**src/rtl/i2c_scl_gen.sv**
```systemverilog
// i2c_scl_gen: run-time divisor SCL generator with fall/low-mid/rise/high-mid phase strobes.
// Optional clock stretching in the first high quarter is enabled with macro CLK_STRETCH_EN.
module i2c_scl_gen #(
    parameter int CNT_W = 16
) (
    input  logic             clk_i,
    input  logic             rst_n_i,
    input  logic             en_i,
    input  logic [CNT_W-1:0] div_i,
    input  logic             scl_in_i,
    output logic             scl_o,
    output logic             fall_stb_o,
    output logic             low_mid_stb_o,
    output logic             rise_stb_o,
    output logic             high_mid_stb_o,
    output logic             stretch_o
);

    typedef enum logic [1:0] {
        LOW_A  = 2'd0,
        LOW_B  = 2'd1,
        HIGH_A = 2'd2,
        HIGH_B = 2'd3
    } phase_t;

    phase_t           phase, phase_n;
    logic [CNT_W-1:0] cnt, cnt_n;
    logic [CNT_W-1:0] div_q, div_n;
    logic             running, running_n;
    logic             scl_n, fall_n, low_mid_n, rise_n, high_mid_n, stretch_n;
    logic             hold;

`ifdef CLK_STRETCH_EN
    // A slave holding SCL low freezes the first high quarter.
    assign hold = (phase == HIGH_A) && !scl_in_i;
`else
    logic unused_scl_in;
    assign unused_scl_in = scl_in_i;
    assign hold          = 1'b0;
`endif

    always_comb begin
        phase_n    = phase;
        cnt_n      = cnt;
        div_n      = div_q;
        running_n  = running;
        scl_n      = scl_o;
        fall_n     = 1'b0;
        low_mid_n  = 1'b0;
        rise_n     = 1'b0;
        high_mid_n = 1'b0;
        stretch_n  = 1'b0;
        if (!en_i) begin
            running_n = 1'b0;
            phase_n   = LOW_A;
            cnt_n     = '0;
            scl_n     = 1'b1;
        end else if (!running) begin
            running_n = 1'b1;
            phase_n   = LOW_A;
            cnt_n     = '0;
            div_n     = div_i;
            scl_n     = 1'b0;
            fall_n    = 1'b1;
        end else if (hold) begin
            stretch_n = 1'b1;
        end else if (cnt == div_q) begin
            cnt_n = '0;
            unique case (phase)
                LOW_A: begin
                    phase_n   = LOW_B;
                    scl_n     = 1'b0;
                    low_mid_n = 1'b1;
                end
                LOW_B: begin
                    phase_n = HIGH_A;
                    scl_n   = 1'b1;
                    rise_n  = 1'b1;
                end
                HIGH_A: begin
                    phase_n    = HIGH_B;
                    scl_n      = 1'b1;
                    high_mid_n = 1'b1;
                end
                HIGH_B: begin
                    // New divisor only ever takes effect at a period boundary.
                    phase_n = LOW_A;
                    scl_n   = 1'b0;
                    fall_n  = 1'b1;
                    div_n   = div_i;
                end
                default: phase_n = LOW_A;
            endcase
        end else begin
            cnt_n = cnt + CNT_W'(1);
        end
    end

    always_ff @(posedge clk_i) begin
        if (!rst_n_i) begin
            phase          <= LOW_A;
            cnt            <= '0;
            div_q          <= '0;
            running        <= 1'b0;
            scl_o          <= 1'b1;
            fall_stb_o     <= 1'b0;
            low_mid_stb_o  <= 1'b0;
            rise_stb_o     <= 1'b0;
            high_mid_stb_o <= 1'b0;
            stretch_o      <= 1'b0;
        end else begin
            phase          <= phase_n;
            cnt            <= cnt_n;
            div_q          <= div_n;
            running        <= running_n;
            scl_o          <= scl_n;
            fall_stb_o     <= fall_n;
            low_mid_stb_o  <= low_mid_n;
            rise_stb_o     <= rise_n;
            high_mid_stb_o <= high_mid_n;
            stretch_o      <= stretch_n;
        end
    end

endmodule

```
**config.mk**
```make
export PLATFORM = ihp-sg13g2
export DESIGN_NAME = i2c_scl_gen
export DESIGN_NICKNAME = d
export VERILOG_FILES = /design/src/rtl/i2c_scl_gen.sv
export SDC_FILE = /design/constraint.sdc
export NUM_CORES = 1
export LEC_CHECK = 0
export ABC_AREA = 0
export BUFFER_PORTS_ARGS = -buffer_cell sg13g2_buf_2
export CORE_ASPECT_RATIO = 1.25
export CORE_MARGIN = 20
export CORE_UTILIZATION = 53
export CTS_CLUSTER_DIAMETER = 40
export DETAILED_ROUTE_END_ITERATION = 10
export PLACE_DENSITY = 0.78
export SLEW_MARGIN = 20
export SYNTH_ARGS = -nofsm -noshare
export SYNTH_HDL_FRONTEND = slang
export SYNTH_SLANG_ARGS = --single-unit
export TNS_END_PERCENT = 50
```
**constraint.sdc**
```tcl
create_clock -name clk_i -period 1.2 [get_ports clk_i]
set_input_delay 0.12 -clock clk_i [delete_from_list [all_inputs] [get_ports clk_i]]
set_output_delay 0.12 -clock clk_i [all_outputs]
set_load 0.02 [all_outputs]
```
**ihp-sg13g2_excerpts/config.mk**
```make
# Excerpt of ihp-sg13g2/config.mk
# A value set with ?= is a default, which the design's own settings replace.
export DONT_USE_CELLS += \
sg13g2_lgcp_1 \
sg13g2_sighold \
sg13g2_slgcp_1 \
sg13g2_dfrbp_2
export CORE_MARGIN ?= 17.5
export PLACE_DENSITY ?= 0.65
export MIN_ROUTING_LAYER    ?= Metal2
export MAX_ROUTING_LAYER    ?= Metal5
```
**ihp-sg13g2_excerpts/tech.lef**
```lef
# Excerpt of ihp-sg13g2/lef/sg13g2_tech.lef
LAYER Metal2
  TYPE ROUTING ;
  DIRECTION VERTICAL ;
  PITCH 0.48 ;
  WIDTH 0.20 ;
END Metal2
LAYER Metal3
  TYPE ROUTING ;
  DIRECTION HORIZONTAL ;
  PITCH 0.42 ;
  WIDTH 0.20 ;
END Metal3
LAYER Metal4
  TYPE ROUTING ;
  DIRECTION VERTICAL ;
  PITCH 0.48 ;
  WIDTH 0.20 ;
END Metal4
LAYER Metal5
  TYPE ROUTING ;
  DIRECTION HORIZONTAL ;
  PITCH 0.42 ;
  WIDTH 0.20 ;
END Metal5
# Excerpt of ihp-sg13g2/lef/sg13g2_stdcell.lef
SITE CoreSite
  CLASS CORE ;
  SIZE 0.48 BY 3.78 ;
END CoreSite
```
**ihp-sg13g2_excerpts/setRC.tcl**
```tcl
# Excerpt of ihp-sg13g2/setRC.tcl
# Resistance in kohm and capacitance in pF, per um of wire. Final timing uses extracted values instead.
set_layer_rc -layer Metal2 -resistance 2.53519E-03 -capacitance 1.69121E-04
set_layer_rc -layer Metal3 -resistance 1.54329E-03 -capacitance 1.82832E-04
set_layer_rc -layer Metal4 -resistance 6.31424E-04 -capacitance 1.66454E-04
set_layer_rc -layer Metal5 -resistance 6.84051E-04 -capacitance 8.57431E-05
set_wire_rc -signal -resistance 2.07259E-03 -capacitance 1.73072E-04
set_wire_rc -clock -resistance 2.48603E-03 -capacitance 1.44812E-04
```
**ihp-sg13g2_excerpts/cells.lib**
```liberty
/* An excerpt, not the whole library; the values are those that the flow read. It holds, for a
   selection of cell families, the type with the most instances after synthesis of run 1. It also
   covers part of the worst setup path after synthesis of run 1. Some of that path's arcs have their
   delay table, with only the index points near the path's slews and loads. Where several tables fit
   an arc's edges, the slowest sets its delay; tables that set no delay on this path are left out.
   Everything else is left out. */
/* ihp-sg13g2/lib/sg13g2_stdcell_typ_1p20V_25C.lib */
library (sg13g2_stdcell_typ_1p20V_25C) {
  delay_model : table_lookup;
  capacitive_load_unit (1,pf);
  leakage_power_unit : "1pW";
  time_unit : "1ns";
  voltage_unit : "1V";
  input_threshold_pct_fall : 50;
  input_threshold_pct_rise : 50;
  nom_temperature : 25;
  nom_voltage : 1.2;
  output_threshold_pct_fall : 50;
  output_threshold_pct_rise : 50;
  slew_lower_threshold_pct_fall : 20;
  slew_lower_threshold_pct_rise : 20;
  slew_upper_threshold_pct_fall : 80;
  slew_upper_threshold_pct_rise : 80;
  operating_conditions (sg13g2_stdcell_typ_1p20V_25C) {
    process : 1;
    temperature : 25;
    voltage : 1.2;
  }
  lu_table_template (TIMING_DELAY_7x7ds1) {
    variable_1 : input_net_transition;
    variable_2 : total_output_net_capacitance;
  }
  cell (sg13g2_buf_16) {
    area : 45.36;
    pin (X) {
      direction : "output";
      function : "A";
      timing () {
        related_pin : "A";
        timing_sense : positive_unate;
        timing_type : combinational;
        cell_fall (TIMING_DELAY_7x7ds1) {
          index_1 ("0.0186, 0.0966, 0.174");
          index_2 ("0.001, 0.3744");
          values ( \
            "0.0631229, 0.12956", \
            "0.100157, 0.167888", \
            "0.124746, 0.194519" \
          );
        }
      }
    }
    pin (A) {
      direction : "input";
      capacitance : 0.0170499;
    }
  }
  cell (sg13g2_dfrbpq_1) {
    area : 48.9888;
    cell_leakage_power : 510.516;
    pin (Q) {
      direction : "output";
      function : "IQ";
      timing () {
        related_pin : "CLK";
        timing_sense : non_unate;
        timing_type : rising_edge;
        cell_fall (TIMING_DELAY_7x7ds1) {
          index_1 ("0.0186, 0.0966");
          index_2 ("0.001, 0.0234");
          values ( \
            "0.154285, 0.209118", \
            "0.191894, 0.246853" \
          );
        }
      }
    }
    pin (CLK) {
      direction : "input";
      capacitance : 0.00276968;
    }
    pin (D) {
      direction : "input";
      capacitance : 0.00141962;
    }
    pin (RESET_B) {
      direction : "input";
      capacitance : 0.00508666;
    }
    ff (IQ,IQN) {
      clear : "RESET_B'";
      clocked_on : "CLK";
      next_state : "D";
    }
  }
  cell (sg13g2_nand2_1) {
    area : 7.2576;
    cell_leakage_power : 81.2456;
    pin (Y) {
      direction : "output";
      function : "!(A*B)";
    }
    pin (A) {
      direction : "input";
      capacitance : 0.00288593;
    }
    pin (B) {
      direction : "input";
      capacitance : 0.00297812;
    }
  }
  cell (sg13g2_nand4_1) {
    area : 10.8864;
    pin (Y) {
      direction : "output";
      function : "!(A*B*C*D)";
      timing () {
        related_pin : "C";
        timing_sense : negative_unate;
        timing_type : combinational;
        cell_fall (TIMING_DELAY_7x7ds1) {
          index_1 ("0.0966, 0.174");
          index_2 ("0.001, 0.0234, 0.039");
          values ( \
            "0.10484, 0.287102, 0.410026", \
            "0.122763, 0.31317, 0.436788" \
          );
        }
      }
    }
    pin (A) {
      direction : "input";
      capacitance : 0.00287103;
    }
    pin (B) {
      direction : "input";
      capacitance : 0.00301034;
    }
    pin (C) {
      direction : "input";
      capacitance : 0.00302907;
    }
    pin (D) {
      direction : "input";
      capacitance : 0.00299934;
    }
  }
  cell (sg13g2_nor2_1) {
    area : 7.2576;
    cell_leakage_power : 82.9235;
    pin (Y) {
      direction : "output";
      function : "!(A+B)";
    }
    pin (A) {
      direction : "input";
      capacitance : 0.00304068;
    }
    pin (B) {
      direction : "input";
      capacitance : 0.00291906;
    }
  }
  cell (sg13g2_nor3_2) {
    area : 16.3296;
    pin (Y) {
      direction : "output";
      function : "!(A+B+C)";
      timing () {
        related_pin : "C";
        timing_sense : negative_unate;
        timing_type : combinational;
        cell_rise (TIMING_DELAY_7x7ds1) {
          index_1 ("0.0186, 0.0966");
          index_2 ("0.001, 0.0468, 0.078");
          values ( \
            "0.0462979, 0.253526, 0.390759", \
            "0.0695274, 0.282839, 0.420789" \
          );
        }
      }
    }
    pin (A) {
      direction : "input";
      capacitance : 0.00575969;
    }
    pin (B) {
      direction : "input";
      capacitance : 0.0057518;
    }
    pin (C) {
      direction : "input";
      capacitance : 0.00557185;
    }
  }
  cell (sg13g2_nor4_1) {
    area : 10.8864;
    pin (Y) {
      direction : "output";
      function : "!(A+B+C+D)";
      timing () {
        related_pin : "B";
        timing_sense : negative_unate;
        timing_type : combinational;
        cell_rise (TIMING_DELAY_7x7ds1) {
          index_1 ("0.0186, 0.0966");
          index_2 ("0.001, 0.0234");
          values ( \
            "0.110973, 0.377816", \
            "0.136035, 0.404107" \
          );
        }
      }
    }
    pin (A) {
      direction : "input";
      capacitance : 0.00298675;
    }
    pin (B) {
      direction : "input";
      capacitance : 0.003003;
    }
    pin (C) {
      direction : "input";
      capacitance : 0.00297233;
    }
    pin (D) {
      direction : "input";
      capacitance : 0.00283259;
    }
  }
  cell (sg13g2_o21ai_1) {
    area : 9.072;
    cell_leakage_power : 126.64;
    pin (Y) {
      direction : "output";
      function : "!((A1+A2)*B1)";
    }
    pin (A1) {
      direction : "input";
      capacitance : 0.00337155;
    }
    pin (A2) {
      direction : "input";
      capacitance : 0.0033406;
    }
    pin (B1) {
      direction : "input";
      capacitance : 0.00320963;
    }
  }
  cell (sg13g2_or2_2) {
    area : 10.8864;
    pin (X) {
      direction : "output";
      function : "(A+B)";
      timing () {
        related_pin : "A";
        timing_sense : positive_unate;
        timing_type : combinational;
        cell_fall (TIMING_DELAY_7x7ds1) {
          index_1 ("0.0186, 0.0966");
          index_2 ("0.001, 0.0468");
          values ( \
            "0.120569, 0.199018", \
            "0.151225, 0.230196" \
          );
        }
      }
    }
    pin (A) {
      direction : "input";
      capacitance : 0.00245609;
    }
    pin (B) {
      direction : "input";
      capacitance : 0.00228363;
    }
  }
  cell (sg13g2_xor2_1) {
    area : 14.5152;
    cell_leakage_power : 184.817;
    pin (X) {
      direction : "output";
      function : "(A^B)";
      timing () {
        related_pin : "B";
        timing_sense : positive_unate;
        timing_type : combinational;
        when : "!A";
        cell_fall (TIMING_DELAY_7x7ds1) {
          index_1 ("0.0186, 0.0966, 0.174");
          index_2 ("0.001, 0.0234");
          values ( \
            "0.0809645, 0.141876", \
            "0.112178, 0.174534", \
            "0.133433, 0.197358" \
          );
        }
      }
    }
    pin (A) {
      direction : "input";
      capacitance : 0.00574527;
    }
    pin (B) {
      direction : "input";
      capacitance : 0.00513561;
    }
  }
}
```
### Use of the excerpt's cells after synthesis of run 1

Instances and area:

| cell | count | area (µm²) |
|---|---|---|
| nand2_1 | 42 | 304.8 |
| dfrbpq_1 | 40 | 1959.6 |
| xor2_1 | 27 | 391.9 |
| nor2_1 | 19 | 137.9 |
| o21ai_1 | 18 | 163.3 |
| nand4_1 | 7 | 76.2 |
| nor4_1 | 5 | 54.4 |
| nor3_2 | 4 | 65.3 |
| buf_16 | 1 | 45.4 |
| or2_2 | 1 | 10.9 |
| types not in the excerpt (19) | 69 | 854.0 |
| all cells | 233 | 4063.7 |

### Worst setup path after synthesis of run 1, arc by arc

No wires, ideal clock.

| start of the path | value |
|---|---|
| path type | reg2reg |
| clock arrival at the launching flip-flop | 0.0000 ns |

Arc by arc:

| cell | arc | edge in and out | input slew (ns) | fanout | load (pF) | arc delay (ns) | arrival at the output (ns) |
|---|---|---|---|---|---|---|---|
| dfrbpq_1 | CLK->Q | rise->fall | 0.0000 | 5 | 0.0190 | 0.1894 | 0.1894 |
| xor2_1 | B->X | fall->fall | 0.0662 | 1 | 0.0030 | 0.1056 | 0.2950 |
| nor4_1 | B->Y | fall->rise | 0.0512 | 1 | 0.0031 | 0.1470 | 0.4420 |
| nand4_1 | C->Y | rise->fall | 0.1178 | 1 | 0.0036 | 0.1307 | 0.5727 |
| buf_4 | A->X | fall->fall | 0.0908 | 5 | 0.0407 | 0.1250 | 0.6977 |
| buf_16 | A->X | fall->fall | 0.0470 | 10 | 0.0411 | 0.0838 | 0.7815 |
| or2_2 | A->X | fall->fall | 0.0246 | 3 | 0.0162 | 0.1490 | 0.9305 |
| nor3_2 | C->Y | fall->rise | 0.0531 | 1 | 0.0014 | 0.0584 | 0.9889 |

| end of the path | value |
|---|---|
| data arrival time | 0.9889 ns |
| required time | 1.0737 ns |
| slack | 0.0848 ns |

==> flow_summary.yaml, run 1 <==
placement:
  gp_congestion: 0.4961
  dpl_worst_slack_ps: -52.05
  port_buffers: 23
  dpl.hpwl_mm: 5.397
sta:
  min_period_ps: 1179
  final.setup.tns_ps: 0
  min_period_over_period_pct: 98.27
  whs_ps: 111.3
  setup_viol_count_final: 0
  slew_headroom_pct: 92.16
  drv_slew: 0
  fin_skew_ps: 5.873
  fin_ws_ps: 20.73
  fmax_mhz: 848.0
  rsz0062_at_grt: "yes"
  worstMarginPinSlew_ps: 196.6
  drv_fanout: 0
  hold_viol_final: 0
routing:
  drc: 0
  vias: 1831
  wl_per_cell_um: 20.49
  ant_nets: 0
  via_per_inst: 5.354
  firstDrtPassIters: 4
  drt_iter0_markers: 113
  wirelength_mm: 7.006
setup_path:
  path_class: "flip-flop to flip-flop"
  arrival_ps: 1290
  cp_max_fo: 4
  r2r_cells: 7
  cp-start-kind: "flip-flop"
  critPathRequiredTime_ps: 1310
  end_kind: "flip-flop"
  timing.rr.start: "cnt[7]"
  startpoint: "cnt[7]"
synthesis:
  synth_seq_area_share_pct: 48.22
  ys_warn_count: 1
  synth.most_common_cell: "nand2_1"
  synth_area_um2: 4064
  synth_area_leaders: "dfrbpq_1, xor2_1, nand2_1"
  synthTopCellsByCount: "nand2_1, dfrbpq_1, xor2_1, nor2_1, o21ai_1"
  syn_area_per_cell_um2: 17.44
  synth_flop_cell: "dfrbpq_1"
  yosys.cell_types.count: 29
  syn_inst: 233
  yosys.area.top_type_share_pct: 48.22
  synth-seq-cells: 40
  yosysTopAreaCell: "dfrbpq_1"
floorplan:
  dieArea_um2: 16320
  chipWidth_um: 118.3
  initial_core_util_pct: 55.31
  die_h_um: 137.9
  io_pins: 26
  core-area_um2: 7348
  n_tap_cell: 0
  row_count: 25
finish:
  area_delta_synth_final_pct: 24.55
  antenna_cells: 0
  nNetsFinal: 364
  regArea_um2: 1969
  multi_input_area_um2: 1981
  fill_cells: 359
  post_route_cells_drive_above_1_share_pct: 21.93
  final_core_util_pct: 68.89
worst_hold_path:
  holdCritStartpoint: "rst_n_i"
  hold_path_class: "primary input to flip-flop"
  holdPathStages: 3
clock_network:
  clk_latency_ps: 230
  numCtsBuffers: 9
  htreeDepth: 3
  clock_sinks: 40
  tritoncts: "done"
  clock_path_buffers: 2
  cts_root_buffer: "buf_4"
  clk_pin_slew_ps: 40
global_route:
  grt_pass1_vias: 1852
  grt_overflow: 0
  grt_max_degree: 9
  grt_antenna_before_repair: 0
  grt_pass1_wl_mm: 11.25
  grt_usage_pct: 6.289
power:
  power_mw: 2.745
  leakagePower_nw: 168.5
  powerDensity_nw_per_um2: 542.4
  irDropWorstVdd_v: 0.004323
run_status:
  outcome: "complete, no violations"
run:
  max-cap-violations: 0
[power by group]
| group | switching [mW] | internal (mW) |
|---|---|---|
| combinational | 0.134 | 0.134 |
| clock | 0.296 | 0.275 |
| sequential | 0.0295 | 1.88 |
[sequential cells by signal, summed over array words and instances (netlist names)]
register        count
cnt                16
div_q              16
fall_stb_o          1
high_mid_stb_o      1
low_mid_stb_o       1
phase               2
rise_stb_o          1
running             1
scl_o               1
[layer usage]
| metal | track usage (%) | vias up | wire, um |
|---|---|---|---|
| Metal2 | 18.05 | 798 | 4343 |
| Metal1 | - | 1007 | - |
| Metal3 | 8.315 | 26 | 2547 |
| Metal5 | 0 | - | 0 |
| Metal4 | 0 | 0 | 114 |
[area by class of cell]
type	count	share of cell area [%]
multi-input cells	174	39.14
flip-flops and latches	40	38.89
repair buffers	72	12.87
tie cells	41	5.878
clock buffers	9	2.581
inverters	6	0.6452
[worst paths after layout]
path	end	slack, ps
worst max-delay path	cnt[10]	20
worst min-delay path	running	110
worst max register to register	cnt[10]	20
worst min register to register	div_q[13]	350
[cells in the final DEF (no fill, tap or decap), types with 2 or more instances in the layout]
cell      Yosys  final
nor4_1        5      2
mux2_2        7      7
tiehi         1     40
buf_4         1     11
nor3_2        4      4
buf_2         2     27
a22oi_1      16     16
xor2_1       27     27
nand2_1      42     42
nor4_2        0      3
nor2_1       19      9
xnor2_1       6      6
and2_1        2      2
nand3_1       3      3
buf_8         1      4
buf_1         6     39
inv_1         6      6
o21ai_1      18     18
dfrbpq_2      0      5
mux2_1       10     10
nand4_1       7      7
nor2_2        2     12
dfrbpq_1     40     35
[cells by family after synthesis]
| kind of cell | after synthesis | synth area share [%] |
|---|---|---|
| AOI/OAI and AO/OA | 36 | 8.826 |
| DFF | 40 | 48.22 |
| and+or+nand+nor | 88 | 18.53 |
| other | 2 | 0.3572 |
| xor gates and xnor gates | 33 | 11.79 |
| muxes | 17 | 7.903 |
| buffers and inverters | 17 | 4.376 |
[stage by stage]
| step | cells | cell area (um2) |
|---|---|---|
| floorplan | 272 | 4347 |
| finish | 342 | 5062 |
| CTS | 340 | 4981 |
| detailed placement | 331 | 4824 |
| global placement | 331 | 4824 |
| global route | 342 | 5062 |
[critical path, stage by stage, from the launching register on]
cell and delay (ps):
dfrbpq_1 200, buf_1 90, nand4_1 210, nor3_2 200
buf_2 130, nand2_1 60, xor2_1 110, nor2_2 60
[repair_timing]
item,in CTS,in global routing
gates resized for setup,7,16
pin swaps,4,12
hold buffers,0,0
setup buffers,0,2
hold endpoints to repair,0,0
setup endpoints to repair,25,38
No activity file was read; power rests on OpenSTA's default activity.
==> inputs of run 2 (changes only) <==
--- a/config.mk
+++ b/config.mk
@@ -12,7 +12,7 @@
 export CORE_UTILIZATION = 53
 export CTS_CLUSTER_DIAMETER = 40
 export DETAILED_ROUTE_END_ITERATION = 10
-export PLACE_DENSITY = 0.78
+export PLACE_DENSITY_LB_ADDON = 0.2
 export SLEW_MARGIN = 20
 export SYNTH_ARGS = -nofsm -noshare
 export SYNTH_HDL_FRONTEND = slang
==> run 2 against run 1 <==
The run now ends with setup timing unresolved. Global-route usage fell by 0.12 points. Highest routed layer is now Metal5. Clock power fell by 0.9%. Critical path type unchanged. Register-to-register slack got worse by 40 ps.
==> flow_summary.yaml, run 2 (synthesis gave the netlist of run 1 again) <==
setup_path:
  end_kind: "flip-flop"
  arrival_ps: 1340
  startpoint: "div_q[7]"
  cp-start-kind: "flip-flop"
  path_class: "flip-flop to flip-flop"
  critPathRequiredTime_ps: 1320
  timing.rr.start: "div_q[7]"
  cp_max_fo: 8
clock_network:
  clk_pin_slew_ps: 40
  clk_latency_ps: 230
  clock_path_buffers: 2
  cts_root_buffer: "buf_4"
  tritoncts: "done"
  htreeDepth: 3
  numCtsBuffers: 9
  clock_sinks: 40
power:
  power_mw: 2.749
  powerDensity_nw_per_um2: 537.8
  irDropWorstVdd_v: 0.003984
  leakagePower_nw: 163.1
sta:
  drv_slew: 0
  slew_headroom_pct: 92.47
  fin_ws_ps: -23.23
  min_period_over_period_pct: 101.9
  worstMarginPinSlew_ps: 188.7
  hold_viol_final: 0
  final.setup.tns_ps: -233.5
  drv_fanout: 0
  fin_skew_ps: 5.370
  setup_viol_count_final: 21
  min_period_ps: 1223
  rsz0062_at_grt: "yes"
  fmax_mhz: 817.5
floorplan:
  dieArea_um2: 16320
  core-area_um2: 7348
  io_pins: 26
  initial_core_util_pct: 55.31
  row_count: 25
  n_tap_cell: 0
  chipWidth_um: 118.3
  die_h_um: 137.9
routing:
  wl_per_cell_um: 20.67
  firstDrtPassIters: 4
  wl_metal3_mm: 2.475
  drt_iter0_markers: 129
  wirelength_metal2_mm: 4.195
  wirelength_mm: 7.090
  ant_nets: 0
  via_per_inst: 5.551
  vias: 1904
  drc: 0
  wl_metal4_um: 415
placement:
  gp_congestion: 0.4920
  dpl.hpwl_mm: 5.336
  dpl_worst_slack_ps: -37.45
  port_buffers: 23
global_route:
  grt_antenna_before_repair: 0
  use_metal2_pct: 18.02
  metal4_usage_pct: 0.1722
  grt_pass1_wl_mm: 10.99
  grt_overflow: 0
  top_usage_layer: "Metal2"
  grt_max_degree: 9
  grt_usage_pct: 6.165
  grt_use_metal3_pct: 7.768
  grt_pass1_vias: 1740
finish:
  antenna_cells: 0
  most-common-layout-cells: "nand2_1, tiehi, buf_1"
  final_core_util_pct: 69.56
  layout_commonest_cell: "nand2_1"
  post_route_cells_drive_above_1_share_pct: 23.32
  largest_registers: "cnt (16), div_q (16), phase (2)"
  nNetsFinal: 365
  area_delta_synth_final_pct: 25.76
run_status:
  failed_checks: "setup timing"
  outcome: "finished, violations left"
worst_hold_path:
  hold_path_class: "primary input to flip-flop"
  holdCritStartpoint: "div_i[14]"
run:
  max-cap-violations: 0
-- run 2: cell count changes in the layout (fill, tap and decap cells not counted), sizes merged --
| cell | previous run | this run |
|---|---|---|
| buf | 81 | 82 |
-- run 2: critical path, stage by stage, from the launching register on --
cell and delay [ps]:
dfrbpq_1 190, xor2_1 120, nor4_2 170, nand4_1 170, buf_4 130, buf_8 90
nand2b_2 90, buf_8 110, nor2_1 40
-- run 2: timing repair --
item | in CTS | in global routing
gates resized for setup | 5 | 20
hold buffers | 0 | 0
setup endpoints to repair | 33 | 39
setup buffers | 1 | 7
pin swaps | 1 | 17
-- run 2: final timing paths --
path              depth (start not counted)   endpoint  slack [ps]
setup / recovery                          8     cnt[7]         -20
hold / removal                            3  div_q[14]         120
setup reg to reg                          8     cnt[7]         -20
hold reg to reg                           1     cnt[0]         330
-- run 2: area by class of cell --
cell class | instances | area [um2]
Sequential cell | 40 | 1976
Clock buffer | 9 | 130.6
Tie cell | 41 | 297.6
Inverter | 6 | 32.66
Multi-Input combinational cell | 174 | 1999
Fill cell | 365 | 2237
Timing Repair Buffer | 73 | 675.0
-- run 2: power by group --
part | switching, mW | internal (mW)
registers | 0.0321 | 1.88
clock network | 0.291 | 0.274
logic | 0.136 | 0.134
total | 0.460 | 2.29
-- run 2: routing by layer --
metal	part of all wire [%]	vias to the layer above
Metal1	-	1011
Metal5	0.056	-
Metal4	5.9	2
Metal2	59	801
Metal3	35	90
-- run 2: stage by stage --
step | cells | hold WS (ps) | area, um2
floorplan | 272 | 252.7 | 4347
global placement | 326 | 282.6 | 4783
detailed placement | 326 | 304.6 | 4783
CTS | 336 | 102.9 | 4957
global route | 343 | 103.7 | 5111
finish | 343 | 117.0 | 5111
==> inputs of run 3 (changes only) <==
==> constraint.sdc (replaced) <==
create_clock -name clk_i -period 1 [get_ports clk_i]
set_input_delay 0.1 -clock clk_i [delete_from_list [all_inputs] [get_ports clk_i]]
set_output_delay 0.1 -clock clk_i [all_outputs]
set_load 0.02 [all_outputs]
==> run 3 against run 2 <==
The run still ends with setup timing unresolved. Clock power is 38% higher. Largest power group unchanged. Largest cell class is now sequential cells. Sequential share of layout area decreased by 1.2 points. Critical path type unchanged. Highest routed layer is now Metal4. Clock skew shrank 1.1 ps.
==> flow_summary.yaml, run 3 (synthesis gave the netlist of run 1 again) <==
floorplan:
  n_tap_cell: 0
  dieArea_um2: 16320
  die_h_um: 137.9
  chipWidth_um: 118.3
  initial_core_util_pct: 55.31
  io_pins: 26
  core-area_um2: 7348
  row_count: 25
power:
  leakagePower_nw: 151.4
  irDropWorstVdd_v: 0.005007
  power_mw: 3.411
  powerDensity_nw_per_um2: 645.7
global_route:
  grt_overflow: 0
  grt_usage_pct: 6.302
  grt_max_degree: 9
  grt_pass1_wl_mm: 11.54
  grt_antenna_before_repair: 0
  grt_pass1_vias: 1884
clock_network:
  clk_latency_ps: 230
  cts_hold_buf: 0
  clock_path_buffers: 2
  numCtsBuffers: 9
  clk_pin_slew_ps: 40
  tritoncts: "done"
  clock_sinks: 40
  cts_root_buffer: "buf_4"
  htreeDepth: 3
routing:
  via_per_inst: 5.081
  wl_per_cell_um: 19.30
  firstDrtPassIters: 4
  vias: 1890
  drt_iter0_markers: 152
  drc: 0
  ant_nets: 0
  wirelength_mm: 7.179
setup_path:
  startpoint: "div_q[4]"
  cp_max_fo: 8
  cp-start-kind: "flip-flop"
  arrival_ps: 1300
  critPathRequiredTime_ps: 1120
  path_delay_family: "simple AND/OR/NAND/NOR gates"
  worst_path_largest_cell_delay_ps: 200
  path_class: "flip-flop to flip-flop"
  timing.rr.start: "div_q[4]"
  cp_num_buf_inv: 2
  crit_path_top_delay_cell: "dfrbpq_1"
  end_kind: "flip-flop"
  path_cells: "xor2_1, nor4_1, nand4_1, buf_4, buf_1, mux2_2, a21o_1"
finish:
  most-common-layout-cells: "buf_1, nand2_1, tiehi"
  area_delta_synth_final_pct: 30.00
  layout_commonest_cell: "buf_1"
  stdcell_count: 372
  nNetsFinal: 388
  fill_cells: 378
  antenna_cells: 0
  post_route_cells_drive_above_1_share_pct: 20.43
  fin_area_um2: 5284
  largest_registers: "cnt (16), div_q (16), phase (2)"
sta:
  setup_viol_count_final: 39
  worstMarginPinSlew_ps: 190.9
  drv_fanout: 0
  min_period_ps: 1184
  slew_headroom_pct: 92.38
  fmax_mhz: 844.4
  final.setup.tns_ps: -5528
  fin_skew_ps: 4.230
  fin_ws_ps: -184.2
  rsz0062_at_grt: "yes"
  whs_ps: 93.58
  hold_viol_final: 0
  drv_slew: 0
  min_period_over_period_pct: 118.4
placement:
  dpl.hpwl_mm: 5.427
  port_buffers: 23
  place_area_um2: 4953
  gp_congestion: 0.4840
  placedCellCount: 348
worst_hold_path:
  hold_path_class: "primary input to flip-flop"
  holdCritStartpoint: "rst_n_i"
run_status:
  failed_checks: "setup timing"
  outcome: "finished, violations left"
run:
  max-cap-violations: 0
[run 3: changes by cell type in the layout (fill, tap and decap cells not counted), sizes merged]
| cell | previous run | this run |
|---|---|---|
| buf | 82 | 111 |
[run 3: worst paths after layout]
check | cells after the start | to | slack (ps)
worst min register to register | 1 | cnt[0] | 270
worst max-delay path | 7 | scl_o | -180
worst max register to register | 7 | scl_o | -180
worst min-delay path | 3 | running | 90
[run 3: cell type report]
type	instances	area [um2]	share of cell area, %
sequential	40	1981	37.50
multi-input combinational	174	1945	36.81
timing repair buffer	96	852.8	16.14
tie	41	297.6	5.632
clock buffer	15	174.2	3.297
inverter	6	32.66	0.6181
[run 3: power breakdown]
part,internal (mW),switching (mW)
combinational,0.173,0.172
clock,0.397,0.385
sequential,2.25,0.0311
[run 3: stage by stage]
stage          util, %  worst slack [ps]
2_1_floorplan        -            -102.9
4_1_cts          71.01            -165.3
3_3_place_gp     67.41            -183.0
6_report         71.90            -184.2
5_1_grt          71.90            -253.6
3_5_place_dp     67.41            -183.7
[run 3: per-layer routing]
layer	up-vias	wire length, um	GRT usage (%)
Metal1	1064	-	-
Metal3	41	2610	8.184
Metal5	-	0	0
Metal2	785	4420	18.28
Metal4	0	148	0
[run 3: timing repair]
item | 4_1_cts | 5_1_grt
cloned | 0 | 0
setup endpoints to repair | 39 | 39
pin swaps | 10 | 5
setup buffers | 4 | 5
gates resized for setup | 11 | 9
[run 3: worst register-to-register path, stage by stage, from the launching register on]
cell and delay, ps:
dfrbpq_1 200, xor2_1 110, nor4_1 170, nand4_1 130, buf_4 130, buf_1 80, mux2_2 140, a21o_1 110
